===== src/rtl/screen_arb_pkg.sv =====
// Shared types and constants for the screen framebuffer arbiter.
package screen_arb_pkg;

    localparam int unsigned SCREEN_ADDR_W = 13;
    localparam int unsigned SCREEN_DATA_W = 16;
    localparam int unsigned FB_BASE       = 16384;
    localparam int unsigned FB_SIZE       = 8192;

    typedef enum logic [1:0] {
        IDLE     = 2'd0,
        RD       = 2'd1,
        WR       = 2'd2,
        FORCE_WR = 2'd3
    } arb_state_e;

    function automatic logic is_write_grant(input arb_state_e grant);
        return (grant == WR) || (grant == FORCE_WR);
    endfunction

endpackage


===== src/rtl/screen_wr_fifo.sv =====
// CPU write buffer for the screen arbiter: synchronous FIFO of {address, data}.
// With SCREEN_ARB_COALESCE_EN defined, a write hitting the tail address overwrites the tail data.
module screen_wr_fifo
    import screen_arb_pkg::*;
#(
    parameter int unsigned ADDR_W = SCREEN_ADDR_W,
    parameter int unsigned DATA_W = SCREEN_DATA_W,
    parameter int unsigned DEPTH  = 4
) (
    input  logic                         clk,
    input  logic                         reset,
    input  logic                         wr_req_i,
    input  logic [ADDR_W-1:0]            wr_addr_i,
    input  logic [DATA_W-1:0]            wr_data_i,
    input  logic                         pop_i,
    output logic [ADDR_W-1:0]            head_addr_o,
    output logic [DATA_W-1:0]            head_data_o,
    output logic                         tail_match_o,
    output logic [$clog2(DEPTH+1)-1:0]   count_o,
    output logic                         full_o,
    output logic                         empty_o,
    output logic                         drop_o
);

    localparam int unsigned PTR_W = $clog2(DEPTH);
    localparam int unsigned CNT_W = $clog2(DEPTH + 1);

    logic [ADDR_W-1:0] addr_mem_q [DEPTH];
    logic [DATA_W-1:0] data_mem_q [DEPTH];
    logic [PTR_W-1:0]  wr_ptr_q, wr_ptr_d;
    logic [PTR_W-1:0]  rd_ptr_q, rd_ptr_d;
    logic [CNT_W-1:0]  count_q, count_d;
    logic [PTR_W-1:0]  tail_ptr_s;
    logic              full_s;
    logic              empty_s;
    logic              coalesce_s;
    logic              push_s;

    assign full_s       = (count_q == CNT_W'(DEPTH));
    assign empty_s      = (count_q == {CNT_W{1'b0}});
    assign tail_ptr_s   = wr_ptr_q - PTR_W'(1);
    assign tail_match_o = !empty_s && (addr_mem_q[tail_ptr_s] == wr_addr_i);

    // Write acceptance: coalesce into the tail, push a new entry, or drop
    always_comb begin
        coalesce_s = 1'b0;
        push_s     = 1'b0;
        drop_o     = 1'b0;
`ifdef SCREEN_ARB_COALESCE_EN
        // The tail must survive this cycle's pop for the overwrite to land
        if (wr_req_i && tail_match_o && !((count_q == CNT_W'(1)) && pop_i)) begin
            coalesce_s = 1'b1;
        end else begin
            coalesce_s = 1'b0;
        end
`endif
        if (wr_req_i && !coalesce_s) begin
            push_s = !full_s;
            drop_o = full_s;
        end else begin
            push_s = 1'b0;
            drop_o = 1'b0;
        end
    end

    // Pointer and occupancy next state
    always_comb begin
        wr_ptr_d = push_s ? (wr_ptr_q + PTR_W'(1)) : wr_ptr_q;
        rd_ptr_d = pop_i  ? (rd_ptr_q + PTR_W'(1)) : rd_ptr_q;
        count_d  = count_q;
        case ({push_s, pop_i})
            2'b10:   count_d = count_q + CNT_W'(1);
            2'b01:   count_d = count_q - CNT_W'(1);
            default: count_d = count_q;
        endcase
    end

    // Pointer and occupancy registers
    always_ff @(posedge clk) begin
        if (reset) begin
            wr_ptr_q <= {PTR_W{1'b0}};
            rd_ptr_q <= {PTR_W{1'b0}};
            count_q  <= {CNT_W{1'b0}};
        end else begin
            wr_ptr_q <= wr_ptr_d;
            rd_ptr_q <= rd_ptr_d;
            count_q  <= count_d;
        end
    end

    // Entry storage; contents need no reset since occupancy gates every read
    always_ff @(posedge clk) begin
        if (push_s) begin
            addr_mem_q[wr_ptr_q] <= wr_addr_i;
            data_mem_q[wr_ptr_q] <= wr_data_i;
        end else if (coalesce_s) begin
            data_mem_q[tail_ptr_s] <= wr_data_i;
        end
    end

    assign head_addr_o = addr_mem_q[rd_ptr_q];
    assign head_data_o = data_mem_q[rd_ptr_q];
    assign count_o     = count_q;
    assign full_o      = full_s;
    assign empty_o     = empty_s;

endmodule


===== src/rtl/screen_arbiter.sv =====
// Single-port framebuffer arbiter: display reads win, buffered CPU writes are forced
// through after STARVE_LIMIT denied cycles. Optional macro: SCREEN_ARB_COALESCE_EN.
module screen_arbiter
    import screen_arb_pkg::*;
#(
    parameter int unsigned ADDR_W       = SCREEN_ADDR_W,
    parameter int unsigned DATA_W       = SCREEN_DATA_W,
    parameter int unsigned FIFO_DEPTH   = 4,
    parameter int unsigned STARVE_LIMIT = 8
) (
    input  logic              clk,
    input  logic              reset,
    input  logic              cpu_we,
    input  logic [ADDR_W-1:0] cpu_address,
    input  logic [DATA_W-1:0] cpu_data,
    output logic              cpu_full,
    output logic              cpu_overflow,
    input  logic              disp_req,
    input  logic [ADDR_W-1:0] disp_address,
    output logic              disp_ack,
    output logic [DATA_W-1:0] disp_data,
    output logic              disp_valid,
    output logic [ADDR_W-1:0] ram_address,
    output logic [DATA_W-1:0] ram_d,
    output logic              ram_we,
    input  logic [DATA_W-1:0] ram_q
);

    localparam int unsigned STV_W = $clog2(STARVE_LIMIT + 1);
    localparam int unsigned CNT_W = $clog2(FIFO_DEPTH + 1);
    localparam logic [STV_W-1:0] STARVE_MAX = STV_W'(STARVE_LIMIT);

    if ((FIFO_DEPTH < 2) || ((FIFO_DEPTH & (FIFO_DEPTH - 1)) != 0)) begin : g_bad_depth
        $error("FIFO_DEPTH must be a power of 2 and at least 2");
    end
    if ((64'd1 << ADDR_W) > 64'(FB_SIZE)) begin : g_bad_addr
        $error("ADDR_W exceeds the framebuffer size");
    end

    arb_state_e        state_q, grant_s;
    logic [STV_W-1:0]  starve_q, starve_d;
    logic [ADDR_W-1:0] ram_address_q, ram_address_d;
    logic [DATA_W-1:0] ram_d_q, ram_d_d;
    logic              ram_we_q, ram_we_d;
    logic              disp_valid_q, disp_valid_d;
    logic              overflow_q, overflow_d;

    logic [ADDR_W-1:0] fifo_head_addr_s;
    logic [DATA_W-1:0] fifo_head_data_s;
    logic              fifo_tail_match_s;
    logic [CNT_W-1:0]  fifo_count_s;
    logic              fifo_full_s;
    logic              fifo_empty_s;
    logic              fifo_drop_s;
    logic              pop_s;
    // Occupancy and tail compare are status only at this level
    logic              fifo_status_unused_s;

    assign fifo_status_unused_s = ^{fifo_count_s, fifo_tail_match_s};

    screen_wr_fifo #(
        .ADDR_W (ADDR_W),
        .DATA_W (DATA_W),
        .DEPTH  (FIFO_DEPTH)
    ) u_wr_fifo (
        .clk          (clk),
        .reset        (reset),
        .wr_req_i     (cpu_we),
        .wr_addr_i    (cpu_address),
        .wr_data_i    (cpu_data),
        .pop_i        (pop_s),
        .head_addr_o  (fifo_head_addr_s),
        .head_data_o  (fifo_head_data_s),
        .tail_match_o (fifo_tail_match_s),
        .count_o      (fifo_count_s),
        .full_o       (fifo_full_s),
        .empty_o      (fifo_empty_s),
        .drop_o       (fifo_drop_s)
    );

    // Grant decision for this cycle; nothing is granted while reset is held
    always_comb begin
        grant_s = IDLE;
        if (reset) begin
            grant_s = IDLE;
        end else if (!fifo_empty_s && (starve_q == STARVE_MAX)) begin
            grant_s = FORCE_WR;
        end else if (disp_req) begin
            grant_s = RD;
        end else if (!fifo_empty_s) begin
            grant_s = WR;
        end else begin
            grant_s = IDLE;
        end
    end

    assign pop_s    = is_write_grant(grant_s);
    assign disp_ack = (grant_s == RD);

    // Next state for starvation counter, RAM port, read pipeline and overflow flag
    always_comb begin
        starve_d      = starve_q;
        ram_address_d = ram_address_q;
        ram_d_d       = ram_d_q;
        ram_we_d      = 1'b0;
        disp_valid_d  = (state_q == RD);
        overflow_d    = overflow_q | fifo_drop_s;

        if (fifo_empty_s || pop_s) begin
            starve_d = {STV_W{1'b0}};
        end else if (starve_q != STARVE_MAX) begin
            starve_d = starve_q + STV_W'(1);
        end else begin
            starve_d = starve_q;
        end

        case (grant_s)
            RD: begin
                ram_address_d = disp_address;
                ram_we_d      = 1'b0;
            end
            WR, FORCE_WR: begin
                ram_address_d = fifo_head_addr_s;
                ram_d_d       = fifo_head_data_s;
                ram_we_d      = 1'b1;
            end
            IDLE: begin
                ram_we_d = 1'b0;
            end
            default: begin
                ram_we_d = 1'b0;
            end
        endcase
    end

    // Grant, RAM port and read pipeline registers
    always_ff @(posedge clk) begin
        if (reset) begin
            state_q       <= IDLE;
            starve_q      <= {STV_W{1'b0}};
            ram_address_q <= {ADDR_W{1'b0}};
            ram_d_q       <= {DATA_W{1'b0}};
            ram_we_q      <= 1'b0;
            disp_valid_q  <= 1'b0;
            overflow_q    <= 1'b0;
        end else begin
            state_q       <= grant_s;
            starve_q      <= starve_d;
            ram_address_q <= ram_address_d;
            ram_d_q       <= ram_d_d;
            ram_we_q      <= ram_we_d;
            disp_valid_q  <= disp_valid_d;
            overflow_q    <= overflow_d;
        end
    end

    // The RAM presents read data one cycle after the address, i.e. in the valid cycle
    assign disp_data    = disp_valid_q ? ram_q : {DATA_W{1'b0}};
    assign disp_valid   = disp_valid_q;
    assign ram_address  = ram_address_q;
    assign ram_d        = ram_d_q;
    assign ram_we       = ram_we_q;
    assign cpu_full     = fifo_full_s;
    assign cpu_overflow = overflow_q;

endmodule


===== config.mk =====
export PLATFORM = ihp-sg13g2
export DESIGN_NAME = screen_arbiter
export DESIGN_NICKNAME = d
export VERILOG_FILES = /design/src/rtl/screen_arb_pkg.sv /design/src/rtl/screen_wr_fifo.sv /design/src/rtl/screen_arbiter.sv
export SDC_FILE = /design/constraint.sdc
export NUM_CORES = 1
export LEC_CHECK = 0
export ABC_AREA = 1
export ABC_CLOCK_PERIOD_IN_PS = 1200
export BUFFER_PORTS_ARGS = -buffer_cell sg13g2_buf_2
export CORE_MARGIN = 24
export CORE_UTILIZATION = 38
export CTS_CLUSTER_DIAMETER = 80
export DETAILED_ROUTE_END_ITERATION = 8
export SLEW_MARGIN = 20
export SYNTH_ARGS = -nofsm -noshare
export SYNTH_HDL_FRONTEND = slang
export SYNTH_SLANG_ARGS = --single-unit

===== constraint.sdc =====
create_clock -name clk -period 1.2 [get_ports clk]
set_clock_uncertainty 0.05 [all_clocks]
set_input_delay 0.12 -clock clk [delete_from_list [all_inputs] [get_ports clk]]
set_output_delay 0.12 -clock clk [all_outputs]
set_load 0.05 [all_outputs]

**Word level (Yosys, flattened, before mapping)**

Memories as Yosys holds them, arrays and structs flattened. A register that Yosys moved wholly into a read port is not among the register bits.
Index checks and enable logic that the tools add are counted.
Widths: inputs -> output; s select.

- Register bits after elaboration: 29
- RAM bits: 116
- Bits of input ports: 62
- Logic and storage cells: 52
- Memories: 2

- Add/subtract/negate cells: 5
- Equal/unequal tests: 9
- Mux-type cells: 14
- Bitwise gates (word level): 1
- Reductions and logical operators: 12

Memory list:

| memory | depth | bits a word | read ports | clocked after Yosys merged registers in | wr ports | line | RTL |
|---|---|---|---|---|---|---|---|
| u_wr_fifo.data_mem_q | 4 | 16 | 1 | 1 | 1 | screen_wr_fifo.sv:29 | `logic [DATA_W-1:0] data_mem_q [DEPTH];` |
| u_wr_fifo.addr_mem_q | 4 | 13 | 1 | 1 | 1 | screen_wr_fifo.sv:28 | `logic [ADDR_W-1:0] addr_mem_q [DEPTH];` |

Operators by type and width:

| operator | count |
|---|---|
| $pmux 13 s2 | 1 |
| $mux 16 | 1 |
| $mux 2 | 6 |
| $eq 2x1->1 const B | 3 |
| $eq 2x2->1 const B | 3 |
| $pmux 3 s2 | 1 |
| $reduce_or 2->1 | 3 |
| $add 2x1->2 const B | 2 |
| $add 4x1->4 const B | 1 |
| $eq 4x4->1 const B | 1 |
| $mux 1 | 4 |
| $ne 4x4->1 const B | 1 |
| $reduce_bool 2->1 | 2 |
| $add 3x1->3 const B | 1 |
| $eq 3x3->1 const B | 1 |
| $logic_not 3->1 | 1 |
| $sub 3x1->3 const B | 1 |
| $logic_not 1->1 | 2 |
| $logic_not 2->1 | 1 |
| $logic_or 1x1->1 | 2 |
| $pmux 1 s2 | 1 |
| $logic_and 1x1->1 | 1 |
| $or 1x1->1 | 1 |

**Logic depth before layout (Yosys ltp)**

Gate-level depths: netlist (run 1).

- Depth in word-level cells: 9
- Gate-level depth with buffers: 11
- Mapped depth without buffers: 10

**By module**

A second synthesis (run 1) with hierarchy kept.

- Cell total of the unflattened synthesis: 1022
- Area total of the unflattened synthesis: 15453.9 um^2

By module, submodules not included:

| module | times used | cells an instance | area an instance (um^2) | seq. area each (um^2) |
|---|---|---|---|---|
| screen_wr_fifo | 1 | 769 | 11676.3 | 6123.6 |
| screen_arbiter | 1 | 253 | 3777.6 | 1812.6 |

**Least setup slack after synthesis (run 1)**

No wires, ideal clock.

- Path kind: register -> output
- From: register disp_valid_q, in the netlist disp_valid
- To: output port disp_data[10]
- Arrival time: 0.870 ns
- Required time: 1.030 ns
- Setup slack: 0.160 ns
- Stages on the path, launching flop included: 5
- Path buffers: 2
- Path through: dfrbpq_1 > buf_1 > buf_1 > nand2_1 > inv_1

- Cells in the longest elaborated chain, start to end: 1

Ends and longest elaborated chain:

| item | line | RTL |
|---|---|---|
| from (decl) | screen_arbiter.sv:45 | `logic disp_valid_q, disp_valid_d;` |
| from (signal assigned) | screen_arbiter.sv:152 | `disp_valid_q <= disp_valid_d;` |
| $mux 16 | screen_arbiter.sv:158 | `assign disp_data = disp_valid_q ? ram_q : {DATA_W{1'b0}};` |
| to (decl) | screen_arbiter.sv:21 | `output logic [DATA_W-1:0] disp_data,` |

Every way passes these cells.

**Worst setup path in the final report (run 1)**

- From: register u_wr_fifo.count_q[0], in the netlist u_wr_fifo.count_o[0]
- To: memory u_wr_fifo.data_mem_q[1][3] (netlist bit)

- Cells in the longest elaborated chain, start to end: 5

Ends and longest elaborated chain:

| item | line | RTL |
|---|---|---|
| from (decl) | screen_wr_fifo.sv:32 | `logic [CNT_W-1:0] count_q, count_d;` |
| from (signal assigned) | screen_wr_fifo.sv:83 | `count_q <= {CNT_W{1'b0}};` |
| from (signal assigned) | screen_wr_fifo.sv:87 | `count_q <= count_d;` |
| $eq 3x3->1 | screen_wr_fifo.sv:39 | `assign full_s = (count_q == CNT_W'(DEPTH));` |
| $logic_not 1->1 | screen_wr_fifo.sv:58 | `push_s = !full_s;` |
| $mux 1 | screen_wr_fifo.sv:57 | `if (wr_req_i && !coalesce_s) begin` |
| $mux 1 | screen_wr_fifo.sv:93 | `if (push_s) begin` |
| $mux 1 (implied by the code) | screen_wr_fifo.sv:95 | `data_mem_q[wr_ptr_q] <= wr_data_i;` |
| to (decl) | screen_wr_fifo.sv:29 |  |

Every way passes these cells.

==> results.md, run 1 <==
- Worst setup margin: -0.0251 ns
- Largest net degree at the start of global routing: 17
- Switching power: between 3 and 4 mW
- Metal2 usage: 0.147
- Placer Congestion: between 0.5 and 0.6
- Cell Pwr Density: about 940 mW/mm^2
- Status: finished, violations left
- Fin. Hold Viols: 0
- Slew headroom: 0.914
- Internal power: 14.5 mW
- GRT busiest layer: Metal2
- Sequential share of the synthesized area: 0.568
- Critical path type: reg -> reg
- Final Core Density: 0.540
- Min Clock Period, post-route: between 1 and 1.5 ns
- WL per Instance: 20.9 um
- Flop pwr share: 0.534
- Synth area leaders: dfrbpq_1, o21ai_1, nand2_1
- Clock group share of total power: 0.312
- Comb power frac: 0.154
- Leading area contributor after synthesis: dfrbpq_1
- Area growth syn-to-layout: 39.8%
- Most frequent CP cell: nand2_2
- Top cell type's share of synthesized area: 0.568
- Total CTS buffers: ~50
- Post-DP HPWL: approximately 21000 um
- DRC marker count from the first detailed-route iteration: ~340
- DRT Pass-1 Iters: 4
- Pleak: 1180 nW
- Synth Register Bits: around 160
- Synth cell types: 22
- # clock sinks: between 150 and 200
- First-pass GRT wire length: between 40000 and 50000 um
- Layout cell share with drive strength beyond 1: 0.206
- Initial antenna violation count: 0
- Worst-path cell chain: nor2_2, buf_2, nand2_2, nand2_2, nor2_2, nand2_2, buf_8, buf_1, buf_2, o21ai_1
- CTS tree: done
- Worst skew pair latency: between 0.3 and 0.4 ns
- FP Rows: 50
- Antenna diodes: 0
- Grt total ovfl: 0
- Die ar.: about 0.057 mm^2
- # DRC: 0
- Avg Inst Size Synth: between 15 and 20 um^2
- CP max stage cell: dfrbpq_2
- Final setup viols: 3
- Post-synthesis cell area: 0.0140 mm^2
- Final Cycle Share: 1.02
- Number of global-route vias before repair: 6864
- Nets: 1391
- Fmax: between 0.8 and 0.9 GHz
- Final slew viol count: 0
- Via count of the routed design: around 6800
- Vias per inst: between 5 and 6
- Max FO, Critical Path: 7
- Commonest non-fill, non-tap cells in the layout: o21ai_1, tiehi, dfrbpq_1, nand2_1, buf_2
- Commonest non-fill, non-tap cell in the layout: o21ai_1
- Metal4 Use GR: 0
- CP delay by family, top: simple AND/OR/NAND/NOR gates
- CP Capture Type: flop
- Worst path required time: 1.40 ns
- CTS Root Cell: buf_8
- Crit path arrival time: approximately 1.4 ns
- Buf+Inv Stages, Crit Path: 4
- Cell count after synthesis: around 900
- Die Ht: 240 um
- Maximum VDD drop: between 15 and 20 mV
- ANT nets after route: 0
- # IOs: roughly 110
- Failing checks: max-fanout violations, negative setup slack
- Worst-Margin Slew: ~0.21 ns
- Clock buffer depth: 3
- GRT Resource Usage Total: 0.0626
- Fill cell count: approximately 2000
- Core Box Area: approximately 0.036 mm^2
- Metal3 Use GR: 0.107
- Die W: ~240 um
- Reg clk slew, reported paths: roughly 0.030 ns
- Port Buffers: around 110
- Switching Fraction: 0.210
- Min-delay worst type: in -> reg
- MaxCap Viol Count: 0
- Max-fanout violation count: 1
- Final wirelength: between 20000 and 30000 um
- CP startpoint kind: flop
- Tapcells: 0
- Initial cell density of the core: 0.386
- Placed cell area: ~0.016 mm^2
- Final instance area: just under 0.02 mm^2
- RSZ-0062 raised after global routing: yes
- Critical path's largest stage delay: about 0.19 ns
- H-tree depth: 5
- Synth warn: 1
## registers in the layout, summed over array words and instances (netlist names), named ones only
name,count
u_wr_fifo.wr_ptr_q,2
u_wr_fifo.data_mem_q,64
disp_valid,1
ram_address,13
u_wr_fifo.count_o,3
u_wr_fifo.addr_mem_q,52
starve_q,4
state_q,2
ram_d,16
u_wr_fifo.rd_ptr_q,2
cpu_overflow,1
## worst reg2reg max path, stage by stage, from the launching register on
cell and delay, ns:
dfrbpq_2 0.19, nor2_2 0.05, buf_2 0.08, nand2_2 0.04, nand2_2 0.09, nor2_2 0.13, nand2_2 0.12, buf_8 0.13
buf_1 0.08, buf_2 0.07, o21ai_1 0.07
## Yosys cell counts (all sizes together)
library cell and n:
a21oi 65, a22oi 13, buf 60, dfrbpq 162
inv 122, nand2 167, nand2b 14, nand3 6
nand4 1, nor2 67, nor2b 1, nor3 7
o21ai 207, tiehi 1, xnor2 2
## cell type report
cell class / instances / area (um^2) / area share
clock inverters: 2 / 10.9 / 0.000557
tie cells: 162 / 1180 / 0.0602
repair buffers: 282 / 3490 / 0.179
inverters: 122 / 682 / 0.0349
clock buffers: 49 / 1500 / 0.0770
flip-flops and latches: 162 / 7940 / 0.407
multi-input cells: 550 / 4730 / 0.242
## final timing paths
path | from | end | slack, ns | cells past startpoint
worst max register to register | u_wr_fifo.count_o[0] | u_wr_fifo.data_mem_q[1][3] | -0.03 | 10
worst max-delay path | u_wr_fifo.count_o[0] | u_wr_fifo.data_mem_q[1][3] | -0.03 | 10
worst min-delay path | reset | ram_d[1] | 0.01 | 4
worst min register to register | state_q[1] | disp_valid | 0.20 | 1
## power groups by stage
stage	Clock, mW	Combinational [mW]	Sequential (mW)
3_3_place_gp	0	2.37	9.79
5_1_grt	6.06	3.16	9.89
4_1_cts	5.79	2.59	9.77
6_report	5.73	2.82	9.78
2_1_floorplan	0	1.58	9.90
3_5_place_dp	0	2.43	9.82
## through the flow
step | worst slack, ns | instances | hold WS (ns) | setup TNS (ns) | total power, mW
2_1_floorplan | 0.160 | 1056 | 0.189 | 0 | 11.5
3_3_place_gp | 0.0461 | 1206 | 0.195 | 0 | 12.2
3_5_place_dp | -0.0120 | 1206 | 0.198 | -0.0602 | 12.2
5_1_grt | -0.0904 | 1329 | 0.0133 | -2.95 | 19.1
6_report | -0.0251 | 1329 | 0.0145 | -0.0396 | 18.3
4_1_cts | -0.0137 | 1311 | 0.00321 | -0.0559 | 18.1
## repair_timing
item / in CTS / in global routing
hold buffers: 47 / 1
setup buffers: 7 / 18
pin swaps: 1 / 10
endpoints found under the setup margin: 21 / 148
endpoints found under the hold margin: 137 / 1
gates resized for setup: 21 / 100
## cell families after synthesis
family	synth area share
XOR/XNOR	0.00208
flip-flops	0.568
other	0.000519
buffers and inverters	0.0997
AND/OR/NAND/NOR	0.143
AO/OA/AOI/OAI	0.187
## per-layer routing
metal / vias up / routed length (um)
Metal2: 2956 / 14700
Metal3: 108 / 12500
Metal1: 3712 / -
Metal5: - / 0
Metal4: 0 / 545
(Power assumes the default switching activity.)
==> inputs of run 2 (changes only) <==
--- a/config.mk
+++ b/config.mk
@@ -8,10 +8,12 @@
 export ABC_AREA = 1
 export ABC_CLOCK_PERIOD_IN_PS = 1200
 export BUFFER_PORTS_ARGS = -buffer_cell sg13g2_buf_2
+export CORE_ASPECT_RATIO = 0.6
 export CORE_MARGIN = 24
 export CORE_UTILIZATION = 38
 export CTS_CLUSTER_DIAMETER = 80
 export DETAILED_ROUTE_END_ITERATION = 8
+export SKIP_LAST_GASP = 1
 export SLEW_MARGIN = 20
 export SYNTH_ARGS = -nofsm -noshare
 export SYNTH_HDL_FRONTEND = slang
==> run 2 against run 1 <==
Effect of this change:
- the flow finishes with violations (max-fanout violations)
- worst hold slack improved by 0.026 ns
- register-to-register slack improved by 0.05 ns
- non-clock buffer count shrank 9
- sequential power is essentially flat
- flip-flop and latch count unchanged
- total power down 0.29%
- clock-buffer cell count unchanged
- sequential share of layout area increased by 1.1 points
- cell count shrank 0.68%
- core utilization fell by 0.38 points
- first-iteration DRC count down 29%
- largest cell class unchanged
- highest routed layer unchanged
==> results.md, run 2 (synthesis gave the netlist of run 1 again) <==
- Status: finished, violations left
- Failing checks: max-fanout violations
- First-pass GRT wire length: 45100 um (+6.5%)
- Final Cycle Share: 0.980 (-0.0404)
- CP Capture Type: primary output
- Final slew viol count: 0 (unchanged)
- Max reg flops: 64 (unchanged)
- Core Box Area: 0.0355 mm^2 (-1.9%)
- Post-DP HPWL: 22300 um (+7.8%)
- # DRC: 0 (unchanged)
- # IOs: 112 (unchanged)
- Number of global-route vias before repair: 7069 (+3.0%)
- Pleak: 1150 nW (-1.9%)
- Largest net degree at the start of global routing: 17 (unchanged)
- FP Rows: 38 (-24%)
- Fmax: 0.850 GHz (+4.1%)
- Port Buffers: 111 (unchanged)
- Worst-Margin Slew: 0.241 ns (+0.0257 ns)
- Worst path required time: 1.03 ns (-0.37 ns)
- Placer Congestion: 0.506 (-9.9%)
- Total CTS buffers: 49 (unchanged)
- Most frequent CP cell: a21oi_2
- Nets: 1382 (-0.65%)
- Final setup viols: 0 (-3)
- Min Clock Period, post-route: 1.18 ns (-0.0485 ns)
- Via count of the routed design: 6683 (-1.4%)
- Worst-path cell chain: nor2_2, a21oi_2, buf_2, a21oi_2, buf_8
- CP startpoint kind: flop
- Tapcells: 0 (unchanged)
- CTS tree: done
- Worst skew pair latency: 0.37 ns (about the same)
- Area growth syn-to-layout: 36.1%
- Layout cell share with drive strength beyond 1: 0.187 (-0.0190)
- GRT Resource Usage Total: 0.0659 (+0.00328)
- Antenna diodes: 0 (unchanged)
- Total Power: 18.3 mW (-0.29%)
- Die Ht: 197 um (-18%)
- Fin. Hold Viols: 0 (unchanged)
- Max-fanout violation count: 1 (unchanged)
- Top reg by flops: u_wr_fifo.data_mem_q
- Critical path's largest stage delay: 0.18 ns (about the same)
- Final wirelength: 29400 um (+5.9%)
- DRT Metal2 WL: 14800 um (+1.3%)
- H-tree depth: 5 (unchanged)
- ANT nets after route: 0 (unchanged)
- Crit path arrival time: 1.01 ns (-0.42 ns)
- Initial cell density of the core: 0.394 (+0.00750)
- Min-delay worst type: in -> reg
- Vias per inst: 5.06 (-0.70%)
- Metal3 wire len: 14200 um (+13%)
- Die W: 296 um (+23%)
- CP max stage cell: dfrbpq_2
- Fill cell count: 2013 (-1.2%)
- Metal4 routed WL: 323 um (-41%)
- Max FO, Critical Path: 3 (-4)
- RSZ-0062 raised after global routing: yes
- Reg clk slew, reported paths: 0.03 ns (about the same)
- Commonest non-fill, non-tap cells in the layout: o21ai_1, tiehi, dfrbpq_1, nand2_1, buf_2
- Commonest non-fill, non-tap cell in the layout: o21ai_1
- Initial antenna violation count: 0 (unchanged)
- DRT Pass-1 Iters: 4 (unchanged)
- Clock buffer depth: 3 (unchanged)
- Setup TNS: 0 ns (+0.0396 ns)
- Maximum VDD drop: 40.9 mV (+170%)
- Slew headroom: 0.904 (-0.0103)
- Grt total ovfl: 0 (unchanged)
- Cell Pwr Density: 961 mW/mm^2 (+2.4%)
- Die ar.: 0.0581 mm^2 (+1.0%)
- CTS Root Cell: buf_8
- # clock sinks: 162 (unchanged)
- DRC marker count from the first detailed-route iteration: 244 (-29%)
- Critical path type: reg -> out
- MaxCap Viol Count: 0 (unchanged)
- WL per Instance: 22.3 um (+6.6%)
==> run 2: changes by cell type in the layout (fill, tap and decap cells not counted), moves of 2 or more <==
cell	before	now
buf_8	61	51
inv_1	118	120
nand2_2	24	9
inv_2	4	1
nand2_1	143	158
buf_2	138	146
buf_16	22	16
==> run 2: critical path, delay by kind of cell, from the launching register on <==
kind | cells | cell delay, ns
flops | 1 | 0.18
buf+inv | 2 | 0.20
simple gates | 1 | 0.09
compound gates | 2 | 0.16
==> run 2: power breakdown <==
| group | switching, mW | total [mW] | internal [mW] |
|---|---|---|---|
| combinational | 1.62 | 2.74 | 1.12 |
| sequential | 0.486 | 9.77 | 9.29 |
| clock | 1.81 | 5.77 | 3.96 |
==> run 2: layout make-up <==
class                   instances  area [um^2]  area share
clock inverters                 2         10.9    0.000572
clock buffers                  49         1500      0.0791
tie cells                     162         1180      0.0618
flip-flops and latches        162         7940       0.417
inverters                     122          682      0.0359
multi-input cells             550         4660       0.245
repair buffers                273         3050       0.160
==> run 2: repair_timing <==
action / 4_1_cts / 5_1_grt
setup buffers: 5 / 4
hold buffers: 47 / 0
endpoints found under the hold margin: 137 / 0
endpoints found under the setup margin: 11 / 96
pin swaps: 3 / 12
resized for setup: 7 / 35
==> run 2: path summary, 6_finish.rpt <==
path,startpoint,to,depth (start not counted),slack (ns)
max,u_wr_fifo.count_o[0],disp_ack,5,0.02
min,reset,state_q[1],5,0.04
max reg2reg,u_wr_fifo.count_o[0],u_wr_fifo.data_mem_q[2][14],10,0.02
min reg2reg,state_q[1],disp_valid,1,0.20
==> run 2: routing by layer <==
metal,track usage,share of wire,up-vias
Metal3,0.120,0.48,69
Metal1,-,-,3702
Metal5,0,0,-
Metal4,0.000221,0.011,0
Metal2,0.145,0.51,2912
==> run 2: stage by stage <==
| step | cell area [um^2] | setup WS, ns | hold slack [ns] | cells | utilization |
|---|---|---|---|---|---|
| global placement | 16500 | 0.0432 | 0.192 | 1213 | 0.464 |
| floorplan | 15100 | 0.160 | 0.189 | 1056 | - |
| finish | 19000 | 0.0234 | 0.0410 | 1320 | 0.536 |
| CTS | 18800 | -0.0185 | 0.0166 | 1316 | 0.530 |
| detailed placement | 16500 | -0.0266 | 0.194 | 1213 | 0.464 |
| global route | 19000 | -0.0729 | 0.0354 | 1320 | 0.536 |
==> inputs of run 3 (changes only) <==
--- a/config.mk
+++ b/config.mk
@@ -9,10 +9,11 @@
 export ABC_CLOCK_PERIOD_IN_PS = 1200
 export BUFFER_PORTS_ARGS = -buffer_cell sg13g2_buf_2
 export CORE_ASPECT_RATIO = 0.6
-export CORE_MARGIN = 24
+export CORE_MARGIN = 35
 export CORE_UTILIZATION = 38
 export CTS_CLUSTER_DIAMETER = 80
 export DETAILED_ROUTE_END_ITERATION = 8
+export GPL_TIMING_DRIVEN = 0
 export SKIP_LAST_GASP = 1
 export SLEW_MARGIN = 20
 export SYNTH_ARGS = -nofsm -noshare
==> run 3 against run 2 <==
Effect of this change:
- the run ends with max-fanout violations, negative setup slack unresolved
- via count is 10% higher
- non-clock buffer count is 56 higher
- clock-buffer cell count stayed put
- die area is 19% higher
- critical path depth is 6 higher
- cell count is 4.2% higher
- register-to-register slack worse by 0.12 ns
- first-iteration DRC count is 110% higher
- core utilization is 7.3 points higher
- final area is 14% higher
==> results.md, run 3 (synthesis gave the netlist of run 1 again) <==
- Core Box Area: 0.0355 mm^2 (unchanged)
- Largest net degree at the start of global routing: 17 (unchanged)
- Critical path type: reg -> reg
- Nets: 1438 (+4.1%)
- ANT nets after route: 0 (unchanged)
- Crit path arrival time: 1.48 ns (+0.47 ns)
- CP startpoint kind: flop
- Final Core Density: 0.609 (+0.0731)
- MaxCap Viol Count: 0 (unchanged)
- Final setup viols: 103 (+103)
- Die ar.: 0.0694 mm^2 (+19%)
- Final wirelength: 38800 um (+32%)
- Via count of the routed design: 7370 (+10%)
- Buf+Inv Stages, Crit Path: 5 (+3)
- Fmax: 0.771 GHz (-9.3%)
- Final Cycle Share: 1.08 (+0.100)
- Tapcells: 0 (unchanged)
- Worst-Margin Slew: 0.265 ns (+0.0245 ns)
- RSZ-0062 raised after global routing: yes
- Metal3 wire len: 17400 um (+22%)
- # DRC: 0 (unchanged)
- Setup TNS: -4.85 ns (-4.85 ns)
- Flop-to-flop setup slack: -0.1 ns (-0.12 ns)
- Pleak: 1070 nW (-7.0%)
- CP Capture Type: flop
- Placer Congestion: 0.497 (-1.7%)
- WL per Instance: 28.2 um (+27%)
- Vias per inst: 5.36 (+5.8%)
- Total CTS buffers: 49 (unchanged)
- Fin. Hold Viols: 0 (unchanged)
- DRT Metal2 WL: 20100 um (+36%)
- Port Buffers: 110 (-0.90%)
- GRT Resource Usage Total: 0.0690 (+0.00315)
- Critical path's largest stage delay: 0.20 ns (+0.02 ns)
- H-tree depth: 5 (unchanged)
- Fill cell count: 1775 (-12%)
- Max-fanout violation count: 1 (unchanged)
- Min-delay worst type: in -> reg
- Status: finished, violations left
- Top reg by flops: u_wr_fifo.data_mem_q
- Cell Pwr Density: 893 mW/mm^2 (-7.0%)
- Failing checks: max-fanout violations, negative setup slack
- Grt total ovfl: 0 (unchanged)
- Maximum VDD drop: 11.4 mV (-72%)
- Antenna diodes: 0 (unchanged)
- Clock buffer depth: 3 (unchanged)
- Number of global-route vias before repair: 7513 (+6.3%)
- Worst-path cell chain: nor2_2, nand2_2, nand2_2, nor2_2, buf_2, nand2_2, buf_8, buf_16, buf_16, buf_16, o21ai_1
- Initial cell density of the core: 0.394 (unchanged)
- Post-DP HPWL: 27600 um (+24%)
- # clock sinks: 162 (unchanged)
- Metal4 routed WL: 1190 um (+270%)
- Reg clk slew, reported paths: 0.03 ns (about the same)
- # IOs: 112 (unchanged)
- Die Ht: 219 um (+11%)
- Commonest non-fill, non-tap cell in the layout: o21ai_1
- CTS Root Cell: buf_8
- Max Used Layer: Metal5
- Max FO, Critical Path: 8 (+5)
- Final slew viol count: 0 (unchanged)
- First-pass GRT wire length: 54600 um (+21%)
- Area growth syn-to-layout: 54.7%
- Slew headroom: 0.894 (-0.00977)
- FP Rows: 38 (unchanged)
- Worst setup margin: -0.0969 ns (-0.120 ns)
- Commonest non-fill, non-tap cells in the layout: o21ai_1, tiehi, dfrbpq_1, nand2_1
- DRT Pass-1 Iters: 5 (+1)
- DRC marker count from the first detailed-route iteration: 505 (+110%)
- Max reg flops: 64 (unchanged)
- Initial antenna violation count: 0 (unchanged)
- Min Clock Period, post-route: 1.30 ns (+0.120 ns)
- CP delay by family, top: buffers and inverters
- Worst path required time: 1.38 ns (+0.35 ns)
- Worst skew pair latency: 0.37 ns (about the same)
- CP max stage cell: dfrbpq_2
- Die W: 318 um (+7.4%)
- CTS tree: done
- Layout cell share with drive strength beyond 1: 0.238 (+0.0513)
==> run 3: layer usage <==
metal   GRT usage  up-vias
Metal1          -     3825
Metal3      0.121      187
Metal4          0        6
Metal2      0.158     3352
Metal5   0.000486        -
==> run 3: worst paths after layout <==
kind | from | end | depth (start not counted)
worst max-delay path | u_wr_fifo.count_o[0] | u_wr_fifo.addr_mem_q[3][9] | 11
worst min-delay path | reset | u_wr_fifo.count_o[1] | 3
worst max register to register | u_wr_fifo.count_o[0] | u_wr_fifo.addr_mem_q[3][9] | 11
worst min register to register | state_q[1] | disp_valid | 1
==> run 3: final cells by class <==
type | instances | area [um^2] | share of cell area
inverters | 122 | 708 | 0.0327
flip-flops and latches | 162 | 7950 | 0.368
clock inverters | 2 | 10.9 | 0.000504
clock buffers | 49 | 1500 | 0.0696
multi-input cells | 550 | 4740 | 0.219
repair buffers | 280 | 4330 | 0.200
plain buffers | 49 | 1200 | 0.0556
tie cells | 162 | 1180 | 0.0544
==> run 3: through the flow <==
step	total power, mW	setup slack, ns	std cells	instance area, um^2	hold WS (ns)
floorplan	11.5	0.160	1056	15100	0.189
global placement	12.3	-0.104	1166	16100	0.192
detailed placement	12.4	-0.548	1221	16500	0.195
CTS	18.8	-0.0612	1358	20600	0.0376
global route	20.0	-0.187	1376	21600	0.0781
finish	19.3	-0.0969	1376	21600	0.0759
==> run 3: what timing repair did <==
item	4_1_cts	5_1_grt
setup buffers	45	31
endpoints found under the hold margin	134	0
hold buffers	45	0
gates resized for setup	207	105
pin swaps	24	46
setup endpoints to repair	157	153
==> run 3: worst reg2reg max path, stage delays in order (launching register included) <==
cell and delay (ns):
dfrbpq_2 0.20, nor2_2 0.06, nand2_2 0.04, nand2_2 0.09, nor2_2 0.07, buf_2 0.10
nand2_2 0.10, buf_8 0.11, buf_16 0.07, buf_16 0.07, buf_16 0.07, o21ai_1 0.12
==> run 3: power by group <==
part	internal [mW]	total, mW	switching, mW
clock	3.96	5.80	1.84
combinational	1.75	3.71	1.96
sequential	9.29	9.81	0.516
